$ cat config.mk
export PLATFORM = ihp-sg13g2
export DESIGN_NAME = poly_add_ctrl
export DESIGN_NICKNAME = d
export VERILOG_FILES = /design/src/rtl/poly_add_ctrl.sv
export SDC_FILE = /design/constraint.sdc
export NUM_CORES = 1
export LEC_CHECK = 0
export BUFFER_PORTS_ARGS = -buffer_cell sg13g2_buf_2
export CORE_MARGIN = 25
export CORE_UTILIZATION = 35
export CTS_BUF_LIST = sg13g2_buf_8
export DETAILED_ROUTE_END_ITERATION = 10
export PLACE_DENSITY = 0.7
export REMOVE_ABC_BUFFERS = 1
export SYNTH_ARGS = -nofsm -noshare
export SYNTH_HDL_FRONTEND = slang
export SYNTH_SLANG_ARGS = --single-unit
$ cat constraint.sdc
create_clock -name clk -period 1 [get_ports clk]
set_clock_uncertainty 0.05 [all_clocks]
set_input_delay 0.15 -clock clk [delete_from_list [all_inputs] [get_ports clk]]
set_output_delay 0.15 -clock clk [all_outputs]
set_load 0.05 [all_outputs]
$ cat src/rtl/poly_add_ctrl.sv
// Streams two coefficient banks through an external modular adder and writes
// the sums back in address order: read, one cycle of bank latency, then register.
module poly_add_ctrl #(
    parameter int N  = 256,
    parameter int AW = 8,
    parameter int DW = 12
) (
    input  logic          clk,
    input  logic          rst_n,
    input  logic          start,
    input  logic          abort,
    output logic          busy,
    output logic          done,
    output logic          rd_en,
    output logic [AW-1:0] rd_addr,
    input  logic [DW-1:0] rd_a,
    input  logic [DW-1:0] rd_b,
    output logic [DW-1:0] add_a,
    output logic [DW-1:0] add_b,
    input  logic [DW-1:0] add_res,
    output logic          wr_en,
    output logic [AW-1:0] wr_addr,
    output logic [DW-1:0] wr_data
);

    typedef enum logic [1:0] {IDLE, ISSUE, DRAIN, FIN} state_t;

    // One extra counter bit lets N = 2**AW be expressed without wrapping.
    localparam logic [AW:0] LAST = (AW+1)'(N - 1);

    state_t        state;
    logic [AW:0]   cnt;
    logic          rv;
    logic [AW-1:0] rv_addr;

    assign rd_addr = cnt[AW-1:0];
    assign add_a   = rd_a;
    assign add_b   = rd_b;

    always_ff @(posedge clk or negedge rst_n) begin
        // NOTE: the data path registers are reset too, so every output is defined
        // while rst_n is low rather than only the control bits.
        if (!rst_n) begin
            state   <= IDLE;
            cnt     <= '0;
            busy    <= 1'b0;
            done    <= 1'b0;
            rd_en   <= 1'b0;
            rv      <= 1'b0;
            rv_addr <= '0;
            wr_en   <= 1'b0;
            wr_addr <= '0;
            wr_data <= '0;
        end else begin
            rv      <= rd_en;
            rv_addr <= rd_addr;
            wr_en   <= rv;
            if (rv) begin
                wr_addr <= rv_addr;
                wr_data <= add_res;
            end
            done <= 1'b0;

            if (abort && state != IDLE) begin
                // Kill every pipeline stage so no stale write escapes.
                state <= IDLE;
                busy  <= 1'b0;
                rd_en <= 1'b0;
                rv    <= 1'b0;
                wr_en <= 1'b0;
            end else begin
                case (state)
                    IDLE: begin
                        if (start && !abort) begin
                            state <= ISSUE;
                            busy  <= 1'b1;
                            rd_en <= 1'b1;
                            cnt   <= '0;
                        end
                    end
                    ISSUE: begin
                        if (cnt == LAST) begin
                            rd_en <= 1'b0;
                            state <= DRAIN;
                        end else begin
                            cnt <= cnt + (AW+1)'(1);
                        end
                    end
                    DRAIN: begin
                        if (wr_en && wr_addr == LAST[AW-1:0]) begin
                            state <= FIN;
                            done  <= 1'b1;
                        end
                    end
                    FIN: begin
                        state <= IDLE;
                        busy  <= 1'b0;
                    end
                    default: state <= IDLE;
                endcase
            end
        end
    end

endmodule

# Word-level counts from Yosys, hierarchy flattened
# Cells that the tools add are included.
# Widths: inputs -> output; s select.
dict set report word_totals {
  reg_bits 44
  input_bits 40
  output_inout_bits 56
  wordCells 54
}
dict set report op_classes {
  addsub 1
  eq_ne 10
  muxes 19
  bitwise 1
  n_reduce_logical 13
}
# operator n
set op_table {}
lappend op_table {{$mux 9} 2}
lappend op_table {{$pmux 9 s2} 1}
lappend op_table {{$add 9x1->9 const B} 1}
lappend op_table {{$eq 9x8->1 const B} 1}
lappend op_table {{$mux 1} 9}
lappend op_table {{$ne 3x3->1 const B} 3}
lappend op_table {{$eq 8x8->1 const B} 1}
lappend op_table {{$mux 2} 4}
lappend op_table {{$pmux 2 s4} 1}
lappend op_table {{$reduce_and 3->1} 2}
lappend op_table {{$reduce_bool 3->1} 2}
lappend op_table {{$eq 2x2->1 const B} 2}
lappend op_table {{$ne 2x2->1 const B} 2}
lappend op_table {{$pmux 1 s2} 2}
lappend op_table {{$reduce_and 4->1} 1}
lappend op_table {{$reduce_bool 2->1} 2}
lappend op_table {{$logic_and 1x1->1} 3}
lappend op_table {{$eq 2x1->1 const B} 1}
lappend op_table {{$logic_not 2->1} 1}
lappend op_table {{$reduce_and 2->1} 1}
lappend op_table {{$logic_not 1->1} 1}
lappend op_table {{$not 1->1} 1}

# Depth between registers and ports, before layout
# Gate-level depths: netlist (run 1).
dict set report logic_depth {
  depth_word 5
  depth_mapped 5
  depth_no_buf 4
}

# Worst setup path before layout (run 1)
# No wires, ideal clock.
dict set report synth_path {
  path_type {register to register}
  from {register cnt[2]}
  to {register state[0]}
  setup_ns 0.119
  t_arrival_ns 0.766
  t_required_ns 0.831
  slack_ns 0.065
  path_stages_with_launch 5
  path_buffers 0
  synth_period_minus_slack_ns 0.935
  cell_sequence {dfrbpq_1 > nand4_1 > nor3_2 > a21oi_1 > or2_1}
}
dict set report synth_via {
  elab_chain_cells 3
}
# element line_no
set synth_lines {}
lappend synth_lines {{from (decl)} 32} ;# logic [AW:0] cnt;
lappend synth_lines {{from (signal assigned)} 86} ;# cnt <= cnt + (AW+1)'(1);
lappend synth_lines {{$eq 9x8->1} 82} ;# if (cnt == LAST) begin
lappend synth_lines {{$ne 3x3->1 (no source line)} n/a}
lappend synth_lines {{$reduce_and 3->1 (no source line)} n/a}
lappend synth_lines {{to (signal assigned)} 84} ;# state <= DRAIN;
lappend synth_lines {{to (signal assigned)} 91} ;# state <= FIN;
lappend synth_lines {{to (signal assigned)} 96} ;# state <= IDLE;
lappend synth_lines {{to (decl)} 31} ;# state_t state;
# No other way between the ends.
# A chain may end at the register's enable or synchronous reset.

# Worst setup path after layout (run 1)
dict set report layout_path {
  from {register cnt[8]}
  to {register cnt[4]}
}
dict set report layout_via {
  elab_chain_cells 3
}
# element line_no
set layout_lines {}
lappend layout_lines {{$eq 9x8->1} 82}
lappend layout_lines {{$ne 2x2->1 (no source line)} n/a}
lappend layout_lines {{$reduce_and 4->1 (no source line)} n/a}
# No other way between the ends.

==> results.cfg, run 1 <==
[status]
status = complete, no violations

[sta]
hold_viol_final = 0
whs_ns = 0.119
setup_viol = 0
setup_tns_ns = 0
fin_ws_ns = 0.0318
period_share_pct = 96.8
fmax_ghz = 1.03
tightest_slew_ns = 0.233
slew_violations = 0
drv_fanout = 0
timing.slew.headroom_pct = 90.7
rsz0062_at_grt = true
period_needed_ns = 0.968

[floorplanning]
coreArea_um2 = 9810
well_tap_count = 0
die_area_um2 = 22700
rows = 26
die_h_um = 151
io_pins = 96
fp.dieW_um = 151
start_util_pct = 36.2

[grt]
first_global_vias = 1538
grt_pass1_wl_um = 10200
groute.usage.overall_pct = 4.37
antenna_found_initial = 0
grt-ovfl-total = 0
grt_max_degree = 9

[routing]
routed_wl_um = 7080
vias_per_cell = 5.94
drc = 0
drtIter0Drc = 46
ant_nets = 0
avgRoutedWirePerCell_um = 30.4
vias = 1383
dr.pass1.iters = 5

[clock_network]
cts_sinks = 44
postCtsHoldBufs = 0
numCtsBuffers = 9
cts_setup_buffers = 0
clk_pin_slew_ns = 0.03
clockBufferDepth = 2
cts_resized = 0
clock_latency_ns = 0.17
h-tree-depth = 3
cts_root_buf = buf_8
cts_tree = done

[logic_synthesis]
avgSynthCellArea_um2 = 19.9
ys_ff_latch = 44
ys_warn_count = 1
ys_seq_area_share_pct = 60.8
synthDistinctLibCells = 26
synth_cells = 178
synthFlopType = dfrbpq_1
syn_area_um2 = 3550

[setup_path]
crit_type = reg -> reg
reg2reg_depth = 5
startpoint_type = flop
r2r_slack_ns = 0.03
r2r_start = cnt[8]
worstPathMaxFanout = 3
required_ns = 1.01
arrival_ns = 0.97
end_kind = flop
worst_r2r_endpoint = cnt[4]

[layout]
diodes = 0
layout_commonest_cell = buf_2
area_growth_pct = 18.4
final-seq-area_um2 = 2160
mostFrequentLayoutCells = buf_2 (52), dfrbpq_1 (41), buf_1 (24), mux2_1 (20)
final_cells = 233
multi_input_area_um2 = 1080
final_area_um2 = 4200
layout-drive-gt1-share_pct = 30.5
layout.nets = 271
utilization_pct = 42.8
n_fill_cell = 623

[place]
dp_slack_ns = 0.0194
placed_cells = 220
place_area_um2 = 3940
port-buffer-count = 47
place_hpwl_um = 5550
place.gp.congestion = 0.490

[power]
p_leak_nw = 369
ir_drop_v = 0.00445
p_total_mw = 4.75
p_per_area_nw_per_um2 = 1130

[hold_path]
whs_path_depth = 2
min-delay-path-class = in -> reg
min_delay_worst_endpoint = wr_data[1]
hp-start = add_res[1]

[run]
cap_violations = 0
## how the worst max path moves through the flow
stage | slack, ns | from | end | cells after the start
6_report | 0.03 | cnt[8] | cnt[4] | 5
2_1_floorplan | -0.13 | cnt[0] | state[0] | 4
5_1_grt | -0.03 | cnt[0] | cnt[7] | 5
3_5_place_dp | 0.02 | cnt[0] | cnt[7] | 5
4_1_cts | 0.01 | cnt[0] | cnt[7] | 5
3_3_place_gp | 0.06 | cnt[0] | cnt[7] | 5
## registers in the layout, indices dropped and copies added, names as in the netlist
name     count
busy         1
rv           1
wr_en        1
wr_data     12
cnt          9
done         1
rd_en        1
state        2
wr_addr      8
rv_addr      8
## cell families (layout without fill, tap and decap cells)
logic type,Yosys count,count (layout),synth area share (%)
simple gates,49,49,13.1
flops,44,44,60.8
buf+inv,42,97,9.21
compound gates,23,23,6.65
mux,20,20,10.2
## synthesized netlist by cell type, types with 2 or more instances
library cell / count / area [um2]
nand2b_1: 7 / 63.5
nand4_1: 4 / 43.5
o21ai_1: 11 / 99.8
a21o_1: 4 / 50.8
a221oi_1: 2 / 29.0
nor2_1: 8 / 58.1
a21oi_1: 5 / 45.4
mux2_1: 20 / 363
buf_1: 34 / 247
nor2b_1: 3 / 27.2
nand3_1: 3 / 27.2
nand3b_1: 3 / 38.1
nor4_1: 3 / 32.7
buf_8: 2 / 47.2
and2_1: 4 / 36.3
inv_1: 6 / 32.7
nand2_1: 6 / 43.5
dfrbpq_1: 44 / 2160
nor3_1: 2 / 18.1
## where the power goes
group	internal, mW	switching, mW	total, mW
combinational	0.309	0.538	0.847
clock	0.672	0.441	1.11
sequential	2.70	0.0956	2.79
total	3.68	1.07	4.75
## critical path: stages (launching register included)
cell and delay [ns]:
dfrbpq_2 0.19, nand3b_1 0.15, buf_1 0.11, o21ai_1 0.11, a21o_1 0.14, a21o_1 0.10
## layer usage
metal,routed length [um],up-vias,track usage (%)
Metal5,69,-,0
Metal4,17,6,0
Metal3,3650,12,8.34
Metal2,3350,643,9.17
Metal1,-,722,-
## area by class of cell
type | count | area share (%)
clock buffer | 9 | 5.05
clock inverter | 4 | 0.518
multi-input combinational | 92 | 25.7
sequential | 44 | 51.4
inverter | 6 | 0.778
timing repair buffer | 78 | 16.5
(Power assumes the default switching activity.)
==> run 2: changes to the inputs <==
--- a/config.mk
+++ b/config.mk
@@ -9,8 +9,10 @@
 export CORE_MARGIN = 25
 export CORE_UTILIZATION = 35
 export CTS_BUF_LIST = sg13g2_buf_8
+export CTS_CLUSTER_SIZE = 5
 export DETAILED_ROUTE_END_ITERATION = 10
 export PLACE_DENSITY = 0.7
+export RECOVER_POWER = 25
 export REMOVE_ABC_BUFFERS = 1
 export SYNTH_ARGS = -nofsm -noshare
 export SYNTH_HDL_FRONTEND = slang
==> run 2 against run 1 <==
Cell count is the same; clock power is essentially flat; final area shrank 0.43%; critical endpoint unchanged; register-to-register slack is essentially flat; sequential share of layout area grew 0.22 points; critical path depth is the same.
==> results.cfg, run 2 (synthesis gave the netlist of run 1 again) <==
[routing]
drc = 0
vias_per_cell = 5.93
routed_wl_um = 7080
ant_nets = 0
dr.pass1.iters = 5
avgRoutedWirePerCell_um = 30.4
vias = 1382
drtIter0Drc = 45

[power]
clkPwrFrac_pct = 23.4
p_int_mw = 3.68
p_leak_nw = 370
p_comb_share_pct = 17.8
p_switching_mw = 1.07
seqPwrFrac_pct = 58.8
p_per_area_nw_per_um2 = 1140
ir_drop_v = 0.00445
switching_share_pct = 22.6

[status]
status = complete, no violations

[hold_path]
hp-start = add_res[1]
whs_path_depth = 2
min-delay-path-class = in -> reg
min_delay_worst_endpoint = wr_data[1]

[setup_path]
crit_type = reg -> reg
worst_r2r_endpoint = cnt[4]
crit_top_cell = a21o_1
r2r_slack_ns = 0.03
end_kind = flop
startpoint_type = flop
critPathMaxStageDelay_ns = 0.19
cp_top_family = compound AO/OA/AOI/OAI gates
cp.buffers_inverters = 1
required_ns = 1.01
crit_slowest_cell = dfrbpq_2
worstPathMaxFanout = 3
reg2reg_depth = 5
crit_chain = nand3b_1, buf_1, o21ai_1, a21o_1, a21o_1
arrival_ns = 0.97
r2r_start = cnt[8]
cp.depth = 5

[sta]
rsz0062_at_grt = true
period_needed_ns = 0.968
drv_fanout = 0
setup_viol = 0
period_share_pct = 96.8
tightest_slew_ns = 0.234
slew_violations = 0
hold_viol_final = 0
fmax_ghz = 1.03
timing.slew.headroom_pct = 90.7

[clock_network]
cts_sinks = 44
clock_latency_ns = 0.17
cts_root_buf = buf_8
postCtsHoldBufs = 0
cts_tree = done
clockBufferDepth = 2
numCtsBuffers = 9
h-tree-depth = 3
clk_pin_slew_ns = 0.03

[grt]
antenna_found_initial = 0
grt_pass1_wl_um = 10200
first_global_vias = 1538
grt-ovfl-total = 0
groute.usage.overall_pct = 4.37
grt_max_degree = 9

[layout]
final_cells = 233
mostFrequentLayoutCells = buf_2 (51), dfrbpq_1 (41), buf_1 (26), mux2_1 (20), o21ai_1 (11)
final_area_um2 = 4180
regMostFlops = wr_data
layout_commonest_cell = buf_2
layout.nets = 271
diodes = 0
top_regs = wr_data (12), cnt (9)
largest_register_ffs = 12
area_growth_pct = 17.9
utilization_pct = 42.6
layout-drive-gt1-share_pct = 29.6

[place]
place_area_um2 = 3940
placed_cells = 220
port-buffer-count = 47
place.gp.congestion = 0.490
place_hpwl_um = 5550

[run]
cap_violations = 0

[floorplanning]
die_area_um2 = 22700
rows = 26
io_pins = 96
well_tap_count = 0
die_h_um = 151
coreArea_um2 = 9810
fp.dieW_um = 151
start_util_pct = 36.2
run 2: worst reg2reg max path, stage delays in order, from the launching register on:
cell      delay (ns)
dfrbpq_2        0.19
nand3b_1        0.15
buf_1           0.11
o21ai_1         0.11
a21o_1          0.14
a21o_1          0.10
run 2: repair_timing:
| item | CTS | global route |
|---|---|---|
| endpoints found under the setup margin | 0 | 8 |
| resized for setup | 0 | 6 |
| setup buffers | 0 | 0 |
run 2: final cells by class:
cell class	instances	area, um2
multi-input combinational	92	1080
clock inverter	4	21.8
clock buffer	9	212
sequential	44	2160
inverter	6	32.7
timing repair buffer	78	675
fill	623	5630
run 2: per-layer routing:
layer,wire length (um),part of all wire (%),vias up,GRT usage [%]
Metal1,-,-,722,-
Metal2,3350,47,642,9.17
Metal3,3650,52,12,8.34
Metal4,17,0.24,6,0
Metal5,69,0.97,-,0
run 2: stage by stage:
stage | setup WS, ns | setup TNS (ns) | hold slack [ns] | power, mW
5_1_grt | -0.0320 | -0.0971 | 0.108 | 4.93
4_1_cts | 0.0149 | 0 | 0.107 | 4.80
2_1_floorplan | -0.130 | -0.877 | 0.153 | 3.35
3_3_place_gp | 0.0576 | 0 | 0.163 | 3.67
3_5_place_dp | 0.0194 | 0 | 0.171 | 3.68
6_report | 0.0318 | 0 | 0.119 | 4.75
run 2: worst max path at each step:
stage	slack, ns	from	to
floorplan	-0.13	cnt[0]	state[0]
global placement	0.06	cnt[0]	cnt[7]
detailed placement	0.02	cnt[0]	cnt[7]
CTS	0.01	cnt[0]	cnt[7]
global route	-0.03	cnt[0]	cnt[7]
finish	0.03	cnt[8]	cnt[4]
run 2: power by group through the flow:
stage,registers [mW],clock network [mW],logic [mW]
after global routing,2.82,1.21,0.901
after floorplan,3.16,0,0.186
after CTS,2.79,1.14,0.867
after global placement,2.80,0,0.865
final,2.79,1.11,0.843
after detailed placement,2.81,0,0.864
==> run 3: changes to the inputs <==
--- a/config.mk
+++ b/config.mk
@@ -5,13 +5,13 @@
 export SDC_FILE = /design/constraint.sdc
 export NUM_CORES = 1
 export LEC_CHECK = 0
-export BUFFER_PORTS_ARGS = -buffer_cell sg13g2_buf_2
 export CORE_MARGIN = 25
 export CORE_UTILIZATION = 35
 export CTS_BUF_LIST = sg13g2_buf_8
 export CTS_CLUSTER_SIZE = 5
 export DETAILED_ROUTE_END_ITERATION = 10
-export PLACE_DENSITY = 0.7
+export DONT_BUFFER_PORTS = 1
+export PLACE_DENSITY = 0.59
 export RECOVER_POWER = 25
 export REMOVE_ABC_BUFFERS = 1
 export SYNTH_ARGS = -nofsm -noshare
==> run 3 against run 2 <==
Via count shrank 2.0%; core utilization shrank 3.3 points; clock power is essentially flat; critical endpoint is now state[0].
==> results.cfg, run 3 (synthesis gave the netlist of run 1 again) <==
[sta]
drv_fanout = 0
slew_violations = 0
tightest_slew_ns = 0.296
setup_viol = 0
period_share_pct = 98.8
timing.slew.headroom_pct = 88.2
whs_ns = 0.0252
rsz0062_at_grt = true
period_needed_ns = 0.988
fin_ws_ns = 0.0123
fmax_ghz = 1.01
hold_viol_final = 0

[setup_path]
startpoint_type = flop
worstPathMaxFanout = 6
arrival_ns = 1.00
crit_chain = nand4_1, nor3_2, a21oi_1, or2_1
end_kind = flop
crit_type = reg -> reg
reg2reg_depth = 4
crit_slowest_cell = nor3_2
required_ns = 1.01
critPathMaxStageDelay_ns = 0.23

[grt]
first_global_vias = 1385
groute.usage.overall_pct = 4.32
antenna_found_initial = 0
grt_pass1_wl_um = 10100
grt-ovfl-total = 0
grt_max_degree = 45

[clock_network]
h-tree-depth = 3
clockBufferDepth = 2
numCtsBuffers = 9
clock_latency_ns = 0.17
cts_tree = done
cts_root_buf = buf_8
clk_pin_slew_ns = 0.03
cts_sinks = 44

[layout]
n_fill_cell = 594
layout-drive-gt1-share_pct = 10.9
layout.nets = 240
top_regs = wr_data (12), cnt (9)
mostFrequentLayoutCells = dfrbpq_1 (41), buf_1 (40), mux2_1 (20), o21ai_1 (11), inv_1 (10)
area_growth_pct = 8.75
diodes = 0
final_cells = 202
largest_register_ffs = 12
regMostFlops = wr_data
layout_commonest_cell = dfrbpq_1

[floorplanning]
die_area_um2 = 22700
die_h_um = 151
rows = 26
well_tap_count = 0
start_util_pct = 36.2
fp.dieW_um = 151
coreArea_um2 = 9810
io_pins = 96

[routing]
avgRoutedWirePerCell_um = 34.8
routed_wl_um = 7020
vias_per_cell = 6.70
drc = 0
vias = 1354
dr.pass1.iters = 4
drtIter0Drc = 108
ant_nets = 0

[place]
place.gp.congestion = 0.544
dp_slack_ns = 0.0339
port-buffer-count = 0
place_hpwl_um = 5360
placed_cells = 187

[power]
ir_drop_v = 0.00698
p_leak_nw = 395
p_total_mw = 4.67
p_per_area_nw_per_um2 = 1210

[hold_path]
min-delay-path-class = in -> async

[status]
status = complete, no violations

[run]
cap_violations = 0
-- run 3: area by class of cell --
| type | count | area (um2) | share of cell area (%) |
|---|---|---|---|
| multi-input combinational | 92 | 1070 | 27.7 |
| sequential | 44 | 2160 | 56.0 |
| clock inverter | 4 | 21.8 | 0.564 |
| clock buffer | 9 | 212 | 5.50 |
| inverter | 6 | 32.7 | 0.847 |
| timing repair buffer | 47 | 361 | 9.36 |
-- run 3: stage by stage --
stage               setup TNS, ns  cell area [um2]  util [%]
floorplan                  -0.877             3250         -
detailed placement              0             3590      36.6
global route               -0.269             3860      39.3
CTS                             0             3840      39.1
finish                          0             3860      39.3
global placement                0             3590      36.6
-- run 3: power by group --
part / internal (mW) / switching [mW] / total (mW)
clock network: 0.672 / 0.444 / 1.12
logic: 0.239 / 0.529 / 0.768
registers: 2.70 / 0.0855 / 2.79
-- run 3: what timing repair did --
item | CTS | global route
setup buffers | 0 | 1
hold buffers | 1 | 0
resized for setup | 0 | 5
endpoints found under the hold margin | 1 | 0
endpoints found under the setup margin | 0 | 10
-- run 3: critical path, delay by kind of cell (launching register included) --
kind / cells / cell delay, ns
AO/OA/AOI/OAI: 1 / 0.11
flip-flops: 1 / 0.19
AND/OR/NAND/NOR: 3 / 0.52
-- run 3: layer usage --
layer | routed length, um | track usage [%] | up-vias
Metal1 | - | - | 664
Metal2 | 3040 | 8.63 | 639
Metal3 | 3800 | 8.59 | 45
Metal4 | 112 | 0 | 6
Metal5 | 68 | 0 | -
-- run 3: path summary, 6_finish.rpt --
check,slack [ns],start,end
min in group clk,0.06,add_res[8],wr_data[8]
setup / recovery,0.01,cnt[0],state[0]
setup reg to reg,0.01,cnt[0],state[0]
max in group asynchronous,0.84,rst_n,rv_addr[4]
hold / removal,0.03,rst_n,cnt[5]
hold reg to reg,0.25,rv_addr[0],wr_addr[0]
